File: src/rtl/bcd_entry_pkg.sv
// Shared types and constants for the BCD entry / conversion blocks.
// Also holds the output-width helper used by the elaboration-time parameter check.
package bcd_entry_pkg;

    typedef enum logic [1:0] {
        ENTRY   = 2'd0,
        CONVERT = 2'd1,
        HOLD    = 2'd2
    } state_e;

    localparam int         DIGIT_W = 4;
    localparam logic [3:0] MAX_BCD = 4'd9;

    // Smallest w with 2^w > 10^num_digits - 1.
    function automatic int min_out_w(input int num_digits);
        longint max_val;
        int     w;
        max_val = 1;
        for (int i = 0; i < num_digits; i++) max_val = max_val * 10;
        max_val = max_val - 1;
        w = 1;
        for (int b = 0; b < 62; b++) begin
            if ((longint'(1) << w) <= max_val) w = w + 1;
        end
        return w;
    endfunction

endpackage

File: src/rtl/bcd_mac_step.sv
// One decimal multiply-accumulate step: acc*10 + digit, truncated to OUT_W.
// Pure combinational; the caller guarantees the result fits.
module bcd_mac_step
    import bcd_entry_pkg::*;
#(
    parameter int OUT_W = 12
) (
    input  logic [OUT_W-1:0]   acc_in,
    input  logic [DIGIT_W-1:0] digit,
    output logic [OUT_W-1:0]   acc_out
);

    // x*10 as x*8 + x*2 keeps this a pair of shifts and adds.
    assign acc_out = (acc_in << 3) + (acc_in << 1) + OUT_W'(digit);

endmodule

File: src/rtl/bcd_entry_accumulator.sv
// Captures NUM_DIGITS BCD digits (MSD first) on rising edges of enter, converts them
// to binary one digit per cycle, and offers the result on a valid/ready handshake.
module bcd_entry_accumulator
    import bcd_entry_pkg::*;
#(
    parameter int NUM_DIGITS = 3,
    parameter int OUT_W      = 12
) (
    input  logic                            clk,
    input  logic                            reset,
    input  logic [DIGIT_W-1:0]              digit_in,
    input  logic                            enter,
    input  logic                            clear,
    input  logic                            out_ready,
    output logic [OUT_W-1:0]                number_out,
    output logic                            out_valid,
    output logic [$clog2(NUM_DIGITS+1)-1:0] digit_count,
    output logic                            digit_err
);

    localparam int CNT_W = $clog2(NUM_DIGITS + 1);
    localparam logic [CNT_W-1:0] LAST = CNT_W'(NUM_DIGITS - 1);

    if (NUM_DIGITS < 1 || NUM_DIGITS > 6) begin : g_bad_digits
        $error("bcd_entry_accumulator: NUM_DIGITS must be 1..6");
    end
    if (OUT_W < min_out_w(NUM_DIGITS)) begin : g_bad_width
        $error("bcd_entry_accumulator: OUT_W too narrow for NUM_DIGITS");
    end

    state_e                                state_q, state_d;
    logic [CNT_W-1:0]                      digit_count_q, digit_count_d;
    logic [CNT_W-1:0]                      idx_q, idx_d;
    logic [NUM_DIGITS-1:0][DIGIT_W-1:0]    digits_q, digits_d;
    logic [OUT_W-1:0]                      acc_q, acc_d;
    logic [OUT_W-1:0]                      number_out_q, number_out_d;
    logic                                  out_valid_q, out_valid_d;
    logic                                  digit_err_q, digit_err_d;
    logic                                  enter_q, enter_d;

    logic                                  enter_edge;
    logic                                  digit_ok;
    logic [DIGIT_W-1:0]                    cur_digit;
    logic [OUT_W-1:0]                      mac_out;

    assign enter_edge = enter & ~enter_q;
    assign digit_ok   = (digit_in <= MAX_BCD);
    assign enter_d    = enter;

    always_comb begin
        cur_digit = '0;
        for (int i = 0; i < NUM_DIGITS; i++) begin
            if (idx_q == CNT_W'(i)) cur_digit = digits_q[i];
        end
    end

    bcd_mac_step #(.OUT_W(OUT_W)) u_mac (
        .acc_in  (acc_q),
        .digit   (cur_digit),
        .acc_out (mac_out)
    );

    // State register. enter_q resets high so a held enter is not seen as an edge.
    always_ff @(posedge clk or posedge reset) begin
        if (reset) begin
            state_q       <= ENTRY;
            digit_count_q <= '0;
            idx_q         <= '0;
            digits_q      <= '0;
            acc_q         <= '0;
            number_out_q  <= '0;
            out_valid_q   <= 1'b0;
            digit_err_q   <= 1'b0;
            enter_q       <= 1'b1;
        end else begin
            state_q       <= state_d;
            digit_count_q <= digit_count_d;
            idx_q         <= idx_d;
            digits_q      <= digits_d;
            acc_q         <= acc_d;
            number_out_q  <= number_out_d;
            out_valid_q   <= out_valid_d;
            digit_err_q   <= digit_err_d;
            enter_q       <= enter_d;
        end
    end

    // Next-state logic.
    always_comb begin
        state_d = state_q;
        if (clear) begin
            state_d = ENTRY;
        end else begin
            case (state_q)
                ENTRY:   if (enter_edge && digit_ok && digit_count_q == LAST) state_d = CONVERT;
                CONVERT: if (idx_q == LAST) state_d = HOLD;
                HOLD:    if (out_ready) state_d = ENTRY;
                default: state_d = ENTRY;
            endcase
        end
    end

    // Datapath and output registers.
    always_comb begin
        digit_count_d = digit_count_q;
        idx_d         = idx_q;
        digits_d      = digits_q;
        acc_d         = acc_q;
        number_out_d  = number_out_q;
        out_valid_d   = out_valid_q;
        digit_err_d   = 1'b0;
        if (clear) begin
            // number_out deliberately keeps its last value.
            digit_count_d = '0;
            idx_d         = '0;
            acc_d         = '0;
            out_valid_d   = 1'b0;
        end else begin
            case (state_q)
                ENTRY: begin
                    if (enter_edge) begin
                        if (digit_ok) begin
                            for (int i = 0; i < NUM_DIGITS; i++) begin
                                if (digit_count_q == CNT_W'(i)) digits_d[i] = digit_in;
                            end
                            digit_count_d = digit_count_q + 1'b1;
                            if (digit_count_q == LAST) begin
                                acc_d = '0;
                                idx_d = '0;
                            end
                        end else begin
                            digit_err_d = 1'b1;
                        end
                    end
                end
                CONVERT: begin
                    acc_d = mac_out;
                    idx_d = idx_q + 1'b1;
                    if (idx_q == LAST) begin
                        number_out_d = mac_out;
                        out_valid_d  = 1'b1;
                    end
                end
                HOLD: begin
                    if (out_ready) begin
                        out_valid_d   = 1'b0;
                        digit_count_d = '0;
                    end
                end
                default: ;
            endcase
        end
    end

    assign number_out  = number_out_q;
    assign out_valid   = out_valid_q;
    assign digit_count = digit_count_q;
    assign digit_err   = digit_err_q;

endmodule

File: config.mk
export PLATFORM = ihp-sg13g2
export DESIGN_NAME = bcd_entry_accumulator
export DESIGN_NICKNAME = d
export VERILOG_FILES = /design/src/rtl/bcd_entry_pkg.sv /design/src/rtl/bcd_mac_step.sv /design/src/rtl/bcd_entry_accumulator.sv
export SDC_FILE = /design/constraint.sdc
export NUM_CORES = 1
export LEC_CHECK = 0
export BUFFER_PORTS_ARGS = -buffer_cell sg13g2_buf_4
export CORE_UTILIZATION = 40
export CTS_CLUSTER_SIZE = 4
export DETAILED_ROUTE_END_ITERATION = 8
export GPL_ROUTABILITY_DRIVEN = 1
export PLACE_DENSITY = 0.55
export SYNTH_ARGS = -nofsm -noshare
export SYNTH_HDL_FRONTEND = slang
export SYNTH_SLANG_ARGS = --single-unit
File: constraint.sdc
create_clock -name clk -period 3.1 [get_ports clk]
set_input_delay 0.465 -clock clk [delete_from_list [all_inputs] [get_ports clk]]
set_output_delay 0.465 -clock clk [all_outputs]
set_load 0.005 [all_outputs]
* Word level (Yosys, flattened, before mapping)
Cells that the tools add are included.
Word-level totals: input port bits 9, register bits 44, logic and storage cells 77, output and inout bits 16
Cells by class: add/sub/neg operators 4, multiplexer cells 30, equality and inequality tests 12, reductions and logical operators 16, order comparisons 1, bitwise logic cells 3
Operators by type and width (count):
- $mux W11 | 4
- $mux W2 | 11
- $pmux W11 S2 | 1
- $ne A3 B3 Y1 const B | 6
- $reduce_and A5 Y1 | 3
- $add A12 B12 Y12 | 1
- $add A12 B4 Y12 | 1
- $mux W4 | 3
- $reduce_and A3 Y1 | 3
- $reduce_bool A3 Y1 | 3
- $pmux W2 S2 | 2
- $reduce_and A4 Y1 | 2
- $mux W1 | 7
- $eq A2 B1 Y1 const B | 3
- $eq A2 B2 Y1 const B | 3
- $logic_not A2 Y1 | 3
- $pmux W2 S3 | 1
- $add A2 B1 Y2 const B | 2
- $le A4 B4 Y1 const B | 1
- $logic_and A1 B1 Y1 | 2
- $not A1 Y1 | 2
- $pmux W1 S2 | 1
- $and A1 B1 Y1 | 1

* Logic depth before layout (Yosys ltp)
Gate-level depths: netlist of the first run.
depth after elaboration 7, gate-level depth with buffers 12, mapped depth without buffers 11

* By module
A second synthesis of the first run with hierarchy kept.
Second synthesis, totals: cell total of the unflattened synthesis 327, area, all modules 5223.0 sq um
Modules (own cells, without submodules):
- bcd_entry_accumulator | area an instance 3777.1 sq um, instances 1, sequential area each 2204.5 sq um, cells each 189
- bcd_mac_step | area an instance 1445.8 sq um, instances 1, sequential area each 0.0 sq um, cells each 138

* Worst setup path after synthesis of the first run
No wires, ideal clock.
path kind flip-flop to flip-flop, from register idx_q[1], to register number_out_q[11], in the netlist number_out[11], data arrival time 1.663 ns, clock period less this slack 1.785 ns, cell stages (with the launch flop) 13, setup slack 1.315 ns, buffers on the path 1, required time 2.978 ns, setup time 0.122 ns, path through dfrbpq_1 -> buf_16 -> mux2_1 -> a221oi_1 -> nor2_1 -> xnor2_1 -> a21o_2 -> a221oi_1 -> o21ai_1 -> o21ai_1 -> a221oi_1 -> xnor2_1 -> o21ai_1
On the way: cells in the longest elaborated chain, start to end 5, elaborated cells between the ends (all ways) 8, classes of those cells add/sub (1); eq/ne (2); mux (3); reduce/logical (2)
RTL lines:
- start, declared | RTL line bcd_entry_accumulator.sv:33 | logic [CNT_W-1:0] idx_q, idx_d;
- start signal, assigned | RTL line bcd_entry_accumulator.sv:78 | idx_q <= idx_d;
- $logic_not A2 Y1 | RTL line bcd_entry_accumulator.sv:53 | if (idx_q == CNT_W'(i)) cur_digit = digits_q[i];
- $mux W4 (3 in series) | RTL line bcd_entry_accumulator.sv:53
- $add A12 B4 Y12 | RTL line bcd_mac_step.sv:14 | assign acc_out = (acc_in << 3) + (acc_in << 1) + OUT_W'(digit);
- end signal, assigned | RTL line bcd_entry_accumulator.sv:81 | number_out_q <= number_out_d;
- end, declared | RTL line bcd_entry_accumulator.sv:36 | logic [OUT_W-1:0] number_out_q, number_out_d;
Parallel ways exist; a longest one is shown, timed or not. A chain may end at the register's enable or synchronous reset.

* Worst setup path in the final report of the first run
from register idx_q[1], to register number_out_q[10], in the netlist number_out[10]
Same word-level chain as after synthesis.

==> results of run 1 <==
sequential cells by signal (all words and copies together) (netlist names):
| signal | flops |
|---|---|
| number_out | 12 |
| state_q | 2 |
| digits_q | 12 |
| digit_err | 1 |
| out_valid | 1 |
| digit_count | 2 |
| idx_q | 2 |
| enter_q | 1 |
| acc_q | 11 |
synth_stat cells, drive strengths merged:
master   n
xnor2   20
dfrbpq  44
buf     16
xor2     7
inv     12
nand3    5
a221oi   8
nor2    16
nand2   41
a21o    11
o21ai   38
mux2    18
a21oi   15
or3      2
nor3     8
nand2b  10
a22oi    8
nand4    3
and2     8
or4      1
or2      2
nor2b   10
power groups by stage:
stage | clock (mW) | combinational [mW] | sequential, mW
detailed placement | 0 | 0.0767 | 0.819
global placement | 0 | 0.0768 | 0.820
floorplan | 0 | 0.0548 | 0.815
global route | 0.270 | 0.0846 | 0.811
CTS | 0.250 | 0.0768 | 0.809
finish | 0.241 | 0.0760 | 0.809
per-layer routing:
layer	share of wire (%)	global-route usage (%)
Metal2	50	13.2
Metal3	49	9.97
Metal5	0	0
Metal4	0.52	0
cell families after synthesis:
family,count (synthesis)
and+or+nand+nor,106
AOI/OAI and AO/OA,80
DFF,44
buffers and inverters,28
xor gates and xnor gates,27
muxes,18
worst paths after layout:
path	cells past startpoint	startpoint	slack (ps)	endpoint
setup / recovery	11	idx_q[1]	1070	number_out[10]
hold / removal	2	enter_q	290	digit_err
setup reg to reg	11	idx_q[1]	1070	number_out[10]
hold reg to reg	2	enter_q	290	digit_err
max in group asynchronous	4	reset	1980	digits_q[7]
min in group asynchronous	2	reset	590	number_out[10]
worst reg2reg max path, delay by kind of cell, from the launching register on:
| family | cells | stage delay (ps) |
|---|---|---|
| simple gates | 2 | 170 |
| mux | 1 | 230 |
| compound gates | 6 | 870 |
| xor+xnor | 2 | 340 |
| flops | 1 | 290 |
cell type report:
| cell class | count | area (um^2) | share of cell area, % |
|---|---|---|---|
| inverters | 12 | 65.3 | 1.23 |
| clock buffers | 9 | 131 | 2.46 |
| flip-flops and latches | 44 | 2160 | 40.6 |
| multi-input cells | 231 | 2440 | 46.0 |
| repair buffers | 44 | 494 | 9.30 |
| clock inverters | 4 | 21.8 | 0.410 |
through the flow:
stage	worst slack (ps)	hold WS (ps)	cell area [um^2]
final	1070	291	5310
after global routing	886	296	5310
after CTS	1090	290	5310
after detailed placement	1110	276	5150
after global placement	1150	274	5150
after floorplan	1320	266	4910
==> summary.txt, run 1 <==
Worst setup path
  – Worst path max stage delay: 290 ps
  – WP data required: 3200 ps
  – Buf/Inv on CP: 0
  – Startpoint type of the worst setup path: register
  – Crit Path Class: reg2reg
  – Most used cell, CP: a221oi_1
  – CP top delay family: compound AO/OA/AOI/OAI gates
  – Slowest CP cell: dfrbpq_1
  – Cells along the critical path: mux2_1, a221oi_1, nor2_1, xnor2_1, a21oi_2, a221oi_1, nor3_1, o21ai_1, a221oi_1, xnor2_1, o21ai_1
  – CP Max Fanout: 8
  – Kind of end point of the critical path: register
  – CP Data Arrival Time: 2130 ps

Synthesis
  – Synth top area share: between 40% and 50%
  – Largest family of logic cells by synthesized area: simple AND/OR/NAND/NOR gates
  – Synth area leader: dfrbpq_1
  – Post-synthesis xor/xnor area fraction: 7.99%
  – Avg Inst Size Synth: between 15 and 20 um^2
  – Distinct cells, synth: 29
  – Synth warn: 1
  – Post-synthesis mux area share: under 10%
  – #FFs+latches synth: 44
  – Register area share after synthesis: around 44%
  – Area share of and/or/nand/nor cells after synthesis: between 15 and 20%
  – Syn Inst Count: a little over 300
  – Compound-Gate Fraction of Synth Area: between 15 and 20%
  – Post-Syn Area: a little under 5000 um^2
  – Top post-synthesis cells by area: dfrbpq_1 (44%), o21ai_1 (7.0%), nand2_1 (6.1%)
  – Syn Nets: roughly 310

Clock tree
  – Cts hold-fix bufs: 0
  – H-tree Lvls: 3
  – Cts bufs inserted: 9
  – Reg clk slew, reported paths: about 50 ps
  – Clk Tree Root Cell: buf_4
  – Sink Count: 44
  – Max clock buf depth: 2
  – Post-CTS Setup Inserts: 0
  – Resize count post-CTS: 0
  – TritonCTS clock tree: built
  – Clock latency at the later pin of the worst-skew pair: 230 ps

Pwr
  – Power Total: roughly 1.1 mW
  – Internal power: approximately 950 uW
  – Clk network pwr share: between 20% and 30%
  – PD cells: ~210 nW/um^2
  – Max VDD drop: approximately 1.7 mV
  – Sequential share of power: between 70% and 80%
  – Logic pwr share: approximately 6.7%
  – Pleak: between 400 and 500 nW
  – Switch share: 15.8%
  – NetSw: about 180 uW

Flow run
  – Max-cap violations: 0

Place
  – Detailed placement HPWL: between 6000 and 7000 um
  – GPL Wtd Cong: 0.487
  – Placed insts: about 330
  – PortBufs: 24

Finish
  – Diodes inserted: 0
  – Share of cells above drive strength 1: 11.3%
  – Filler Cell Count: 700
  – Final cell count without fillers: 344
  – Commonest cells after routing, fill and taps aside: dfrbpq_1 (44), nand2_1 (41), o21ai_1 (38), buf_4 (33)
  – Final Core Density: approximately 45%
  – Nets@finish: around 350
  – Commonest non-fill, non-tap cell in the layout: dfrbpq_1
  – Area delta synth->final: 8.14%

Floorplanning
  – IO Count: 25
  – Initial Util: around two fifths
  – Core footprint: between 10000 and 15000 um^2
  – Tap cells: 0
  – Die Span X: ~150 um
  – Row count: 28
  – Die Y: approximately 150 um
  – Full die area: approximately 21000 um^2

Timing
  – Clock skew: roughly 4.4 ps
  – Crit path time final: between 2000 and 2500 ps
  – Pins over their fanout limit: 0
  – Slew @ Worst Pin: 290 ps
  – Max Slew Vio Count: 0
  – Setup TNS: 0 ps
  – Final hold vios: 0
  – Final period util: about two thirds
  – RSZ-0062 raised after global routing: false
  – Final setup viols: 0
  – Max_slew headroom: just under 90%
  – Max Fclk: a little under 500 MHz

Route
  – First drt pass iteration count: 4
  – DR iter-0 viols: about 140
  – Via density: 6.33
  – Remaining DRCs: 0
  – WL Metal2: 4220 um
  – Overall via count from detail_route: approximately 2200
  – Metal3 wire length: 4140 um
  – WL/cell: 24.5 um
  – Metal4 WL: approximately 44 um
  – Final wirelength: about 8400 um
  – Post-route ant nets: 0

Global route
  – Pin count of the biggest net entering global routing: 9
  – Gr ovfl total: 0
  – Initial antenna violation count: 0
  – GRT Total Usage: between 5 and 6%
  – First-pass GRT wire length: between 10000 and 15000 um
  – Vias in the first global route: 2285

Run status
  – Outcome: finished, final reports clean

Worst hold path
  – Min-Delay Path Class: reg2reg
No activity file was read; power rests on OpenSTA's default activity.
==> run 2: changes to the inputs <==
--- a/config.mk
+++ b/config.mk
@@ -5,12 +5,13 @@
 export SDC_FILE = /design/constraint.sdc
 export NUM_CORES = 1
 export LEC_CHECK = 0
+export ABC_AREA = 1
 export BUFFER_PORTS_ARGS = -buffer_cell sg13g2_buf_4
 export CORE_UTILIZATION = 40
 export CTS_CLUSTER_SIZE = 4
 export DETAILED_ROUTE_END_ITERATION = 8
 export GPL_ROUTABILITY_DRIVEN = 1
-export PLACE_DENSITY = 0.55
+export PLACE_DENSITY = 0.56
 export SYNTH_ARGS = -nofsm -noshare
 export SYNTH_HDL_FRONTEND = slang
 export SYNTH_SLANG_ARGS = --single-unit
==> constraint.sdc (replaced) <==
create_clock -name clk -period 2 [get_ports clk]
set_input_delay 0.3 -clock clk [delete_from_list [all_inputs] [get_ports clk]]
set_output_delay 0.3 -clock clk [all_outputs]
set_load 0.005 [all_outputs]
==> run 2 against run 1 <==
  * Maximum frequency rose by 25%
  * Design area fell by 9.0%
  * Clock-buffer cell count did not move
  * Sequential power rose by 85%
  * Clock power rose by 53%
  * Area after synthesis fell by 13%
  * Clock skew rose by 3.9 ps
  * Worst setup slack got worse by 690 ps
  * Combinational power rose to 6.1 times the previous value
  * Highest routed layer unchanged
==> summary.txt, run 2 <==
Place
  – Detailed placement HPWL: roughly 5500 um
  – PortBufs: 24
  – GPL Wtd Cong: ~0.47
  – Dpl ws: ~380 ps
  – Placed insts: around 320

Floorplanning
  – Core footprint: around 10000 um^2
  – Initial Util: 42.1%
  – Full die area: 19100 um^2
  – Die Y: ~140 um
  – IO Count: 25
  – Tap cells: 0
  – Die Span X: 138 um
  – Row count: 26

Synthesis
  – Register area share after synthesis: 50.8%
  – Syn Inst Count: 282
  – #FFs+latches synth: 44
  – Distinct cells, synth: 24
  – Synth warn: 1
  – Top-count cell post-synth: nand2_1
  – Avg Inst Size Synth: between 15 and 20 um^2
  – Post-Syn Area: between 4000 and 5000 um^2
  – Syn Nets: around 290
  – Top_reg_cell synth: dfrbpq_1
  – Top post-synthesis cells by area: dfrbpq_1 (51%), nand2_1 (10%), o21ai_1 (7.3%)
  – Synth top area share: ~51%
  – Synth top cells by count: nand2_1 (59), dfrbpq_1 (44), o21ai_1 (34)
  – Synth area leader: dfrbpq_1

Worst hold path
  – Min-Delay Path Class: in2reg
  – Worst Hold Endpoint: enter_q
  – Worst Hold Depth: 2
  – Hold path start: enter

Worst setup path
  – Crit Path Class: reg2reg
  – Startpoint type of the worst setup path: register
  – RR Endpoint: number_out[11]
  – Kind of end point of the critical path: register
  – CP Max Fanout: 6
  – Most used cell, CP: nand2_2
  – Cells along the critical path: inv_8, nor2_2, nand2_2, nand3_1, xor2_1, nor2b_2, nand2_2, nand2_2, nand3_1, nand2_1, nand2_2, nand2_2, nand3_1, nand2_1, nand2_1, nand3_1, nand2_1
  – Worst r2r src: idx_q[0]
  – Register-to-Register Setup Slack: around 370 ps
  – Worst path max stage delay: about 300 ps
  – WP data required: approximately 2100 ps
  – CP Data Arrival Time: 1740 ps
  – Slowest CP cell: dfrbpq_1
  – Worst r2r path cells: 17

Finish
  – Commonest non-fill, non-tap cell in the layout: nand2_1
  – Reg area: 2160 um^2
  – Filler Cell Count: slightly above 600
  – Final Core Density: about 48%
  – Final cell count without fillers: 330
  – Share of cells above drive strength 1: 15.8%
  – Commonest cells after routing, fill and taps aside: nand2_1 (59), dfrbpq_1 (44), o21ai_1 (34), inv_1 (33), buf_4 (33)
  – Area delta synth->final: 13.7%
  – Diodes inserted: 0
  – Multi-input logic area: roughly 1900 um^2
  – Nets@finish: 337

Timing
  – Setup ws final: approximately 370 ps
  – Final hold vios: 0
  – Max_slew headroom: a little under 90%
  – Max Slew Vio Count: 0
  – Clock skew: between 8 and 9 ps
  – Pins over their fanout limit: 0
  – Final setup viols: 0
  – Crit path time final: about 1600 ps
  – Slew @ Worst Pin: roughly 320 ps
  – Final period util: between 80% and 90%
  – Max Fclk: 614 MHz
  – Setup TNS: 0 ps
  – RSZ-0062 raised after global routing: false

Clock tree
  – Cts hold-fix bufs: 0
  – Max clock buf depth: 2
  – H-tree Lvls: 3
  – Reg clk slew, reported paths: ~40 ps
  – Clock latency at the later pin of the worst-skew pair: around 230 ps
  – TritonCTS clock tree: built
  – Cts bufs inserted: 9
  – Sink Count: 44
  – Post-CTS Setup Inserts: 0
  – Clk Tree Root Cell: buf_4
  – Resize count post-CTS: 0

Route
  – WL/cell: about 21 um
  – DR iter-0 viols: 90
  – Final wirelength: ~7000 um
  – Remaining DRCs: 0
  – WL Metal2: ~3800 um
  – Overall via count from detail_route: approximately 1900
  – Post-route ant nets: 0
  – Metal3 wire length: 3090 um
  – Metal4 WL: 153 um
  – First drt pass iteration count: 4
  – Via density: between 5 and 6

Run status
  – Outcome: finished, final reports clean

Global route
  – First-pass GRT wire length: roughly 12000 um
  – Gr ovfl total: 0
  – GRT Total Usage: 5.48%
  – Initial antenna violation count: 0
  – Vias in the first global route: slightly below 2000
  – Pin count of the biggest net entering global routing: 9

Pwr
  – Power Total: between 2 and 2.5 mW
  – PD cells: ~480 nW/um^2
  – Max VDD drop: 6.49 mV
  – Pleak: around 350 nW

Flow run
  – Max-cap violations: 0
run 2: changes by cell type in the layout (fill, tap and decap cells not counted), sizes merged, moves of 7 or more:
cell	previous run	this run
nand3	5	20
nor2b	10	3
and2	8	1
inv	16	36
a21o	11	0
mux2	18	1
xnor2	20	12
nand2	41	69
a221oi	8	0
nor2	16	23
nand2b	10	3
run 2: logic make-up (layout without fill, tap and decap cells):
family                 Yosys count  after routing  synth area share (%)
AND/OR/NAND/NOR                122            122                  23.5
XOR/XNOR                        23             23                  7.86
flip-flops                      44             44                  50.8
multiplexers                     1              1                 0.427
buffers and inverters           36             84                  5.26
AO/OA/AOI/OAI                   56             56                  12.2
run 2: worst max-delay path, delay by kind of cell, from the launching register on:
kind	cells	cell delay, ps
and+or+nand+nor	15	1040
DFF	1	300
buffers and inverters	1	60
xor gates and xnor gates	1	140
run 2: through the flow:
| stage | hold WS [ps] | instance area [um^2] |
|---|---|---|
| 2_1_floorplan | 260 | 4250 |
| 5_1_grt | 153 | 4830 |
| 3_5_place_dp | 271 | 4670 |
| 3_3_place_gp | 270 | 4670 |
| 6_report | 189 | 4830 |
| 4_1_cts | 174 | 4830 |
run 2: worst max path at each step:
stage / from / to / slack, ps / cells after the start
6_report: idx_q[0] / number_out[11] / 370 / 17
5_1_grt: idx_q[0] / number_out[9] / 150 / 16
4_1_cts: idx_q[0] / acc_q[10] / 370 / 17
3_5_place_dp: idx_q[0] / number_out[11] / 380 / 17
3_3_place_gp: idx_q[1] / number_out[11] / 410 / 17
2_1_floorplan: idx_q[0] / acc_q[10] / 520 / 17
run 2: layout make-up:
class	count	area share, %
multi-input cells	202	38.7
repair buffers	39	9.47
inverters	32	4.02
clock inverters	4	0.451
flip-flops and latches	44	44.7
clock buffers	9	2.71
run 2: where the power goes:
group          internal [mW]  switching (mW)
registers               1.42          0.0848
clock network          0.171           0.196
logic                  0.205           0.255
run 2: layer usage:
metal	part of all wire (%)	up-vias	global-route usage, %
Metal1	-	1037	-
Metal3	44	21	8.94
Metal2	54	831	13.5
Metal5	0	-	0
Metal4	2.2	0	0
==> run 3: changes to the inputs <==
--- a/config.mk
+++ b/config.mk
@@ -11,7 +11,7 @@
 export CTS_CLUSTER_SIZE = 4
 export DETAILED_ROUTE_END_ITERATION = 8
 export GPL_ROUTABILITY_DRIVEN = 1
-export PLACE_DENSITY = 0.56
+export PLACE_DENSITY = 0.58
 export SYNTH_ARGS = -nofsm -noshare
 export SYNTH_HDL_FRONTEND = slang
 export SYNTH_SLANG_ARGS = --single-unit
==> constraint.sdc (replaced) <==
create_clock -name clk -period 1.3 [get_ports clk]
set_input_delay 0.195 -clock clk [delete_from_list [all_inputs] [get_ports clk]]
set_output_delay 0.195 -clock clk [all_outputs]
set_load 0.005 [all_outputs]
==> run 3 against run 2 <==
  * The flow now finishes with violations (setup timing)
  * Core utilization is 4.3 points higher
  * Sequential cell count stayed put
  * Worst setup slack worse by 550 ps
  * Non-clock buffer count is 41 higher
  * Cell count is 13% higher
  * Die area stayed put
  * Clock power is 64% higher
  * Critical path depth stayed put
  * Clock-buffer cell count is 3 higher
  * Largest cell class unchanged
==> summary.txt, run 3 (synthesis gave the netlist of run 2 again) <==
Run status
  – Outcome: finished, violations left
  – Failing checks: setup timing

Pwr
  – Max VDD drop: between 9 and 10 mV
  – Pleak: about 330 nW
  – PD cells: 722 nW/um^2

Route
  – Overall via count from detail_route: just over 2000
  – Remaining DRCs: 0
  – Via density: about 5.4
  – First drt pass iteration count: 4
  – Final wirelength: 7410 um
  – Post-route ant nets: 0
  – WL/cell: approximately 20 um
  – DR iter-0 viols: 115

Worst setup path
  – Most used cell, CP: nand2_2
  – Worst path max stage delay: 240 ps
  – Register-to-Register Setup Slack: -180 ps
  – Kind of end point of the critical path: register
  – CP Max Fanout: 5
  – Crit Path Class: reg2reg
  – Worst Setup EP: number_out[10]
  – Slowest CP cell: dfrbpq_2
  – Cells along the critical path: inv_8, nor2_2, nand2_2, nand3_1, xor2_1, nor2b_2, nand2_2, nand2_2, nand2_2, nand2_2, nand3_1, nand2_2, nand3_1, nand2_1, nand2_2, nand3_1, nand2_1
  – CP Data Arrival Time: about 1600 ps
  – Buf/Inv on CP: 1
  – RR Endpoint: number_out[10]
  – Crit path from: idx_q[0]
  – Startpoint type of the worst setup path: register
  – CP Depth: 17
  – CP top delay family: simple AND/OR/NAND/NOR gates
  – Worst r2r src: idx_q[0]
  – WP data required: between 1000 and 1500 ps
  – Worst r2r path cells: 17

Floorplanning
  – Tap cells: 0
  – Die Y: roughly 140 um
  – Core footprint: 10100 um^2
  – IO Count: 25
  – Row count: 26
  – Die Span X: ~140 um
  – Full die area: around 19000 um^2
  – Initial Util: 42.1%

Global route
  – Vias in the first global route: 2068
  – Gr ovfl total: 0
  – Initial antenna violation count: 0
  – Pin count of the biggest net entering global routing: 9
  – First-pass GRT wire length: 12000 um
  – GRT Total Usage: approximately 5.6%

Timing
  – WHS: around 85 ps
  – Crit path time final: between 1000 and 1500 ps
  – Slew @ Worst Pin: 221 ps
  – Final period util: 114%
  – Clock skew: around 11 ps
  – Max_slew headroom: 91.2%
  – Final setup viols: 11
  – Setup ws final: -181 ps
  – Pins over their fanout limit: 0
  – Max Slew Vio Count: 0
  – Setup TNS: -1150 ps
  – Max Fclk: ~680 MHz
  – RSZ-0062 raised after global routing: true
  – Final hold vios: 0

Clock tree
  – TritonCTS clock tree: built
  – Cts bufs inserted: 9
  – Clock latency at the later pin of the worst-skew pair: ~240 ps
  – Sink Count: 44
  – Max clock buf depth: 2
  – Cts hold-fix bufs: 0
  – H-tree Lvls: 3
  – Clk Tree Root Cell: buf_4
  – Reg clk slew, reported paths: 50 ps

Finish
  – Share of cells above drive strength 1: 19.0%
  – Diodes inserted: 0
  – Nets@finish: between 300 and 400
  – Commonest non-fill, non-tap cell in the layout: nand2_1
  – Commonest cells after routing, fill and taps aside: nand2_1 (55), buf_1 (49), dfrbpq_1 (42), buf_4 (37), o21ai_1 (34)
  – Area delta synth->final: 23.9%

Place
  – Detailed placement HPWL: 5780 um
  – PortBufs: 24
  – GPL Wtd Cong: between 0.4 and 0.5

Flow run
  – Max-cap violations: 0

Worst hold path
  – Min-Delay Path Class: in2reg
## run 3: repair_timing
item | in CTS | in global routing
setup buffers | 4 | 2
setup endpoints to repair | 11 | 13
gates cloned | 0 | 0
pin swaps | 7 | 6
hold endpoints to repair | 0 | 0
gates resized for setup | 3 | 5
## run 3: per-layer routing
metal	vias to the layer above	track usage, %	routed length, um
Metal1	1126	-	-
Metal2	890	14.3	4050
Metal3	16	8.70	3290
Metal4	0	0	74
Metal5	-	0	0
## run 3: metrics by stage
step / cell area (um^2) / util (%) / power, mW / std cells / worst slack, ps
after floorplan: 4250 / - / 2.83 / 282 / -115
after global placement: 5030 / 49.8 / 3.18 / 354 / -153
after detailed placement: 5030 / 49.8 / 3.19 / 354 / -164
after CTS: 5240 / 51.9 / 3.82 / 373 / -174
after global routing: 5260 / 52.1 / 4.00 / 374 / -281
final: 5260 / 52.1 / 3.80 / 374 / -181
## run 3: final cells by class
cell class	instances	area (um^2)
fillers	591	4840
flip-flops and latches	44	2160
multi-input cells	202	1890
repair buffers	80	838
inverters	32	194
clock buffers	12	152
clock inverters	4	21.8
## run 3: worst min path at each step
stage,startpoint,end,slack [ps],cells after the start
after CTS,enter,enter_q,70,2
final,enter,enter_q,80,2
after global placement,enter_q,digit_err,270,2
after floorplan,enter,enter_q,250,1
after detailed placement,enter_q,digit_err,270,2
after global routing,enter,enter_q,60,2
## run 3: power breakdown
| part | internal [mW] | switching (mW) |
|---|---|---|
| combinational | 0.433 | 0.459 |
| clock | 0.289 | 0.315 |
| sequential | 2.18 | 0.118 |
| total | 2.90 | 0.892 |
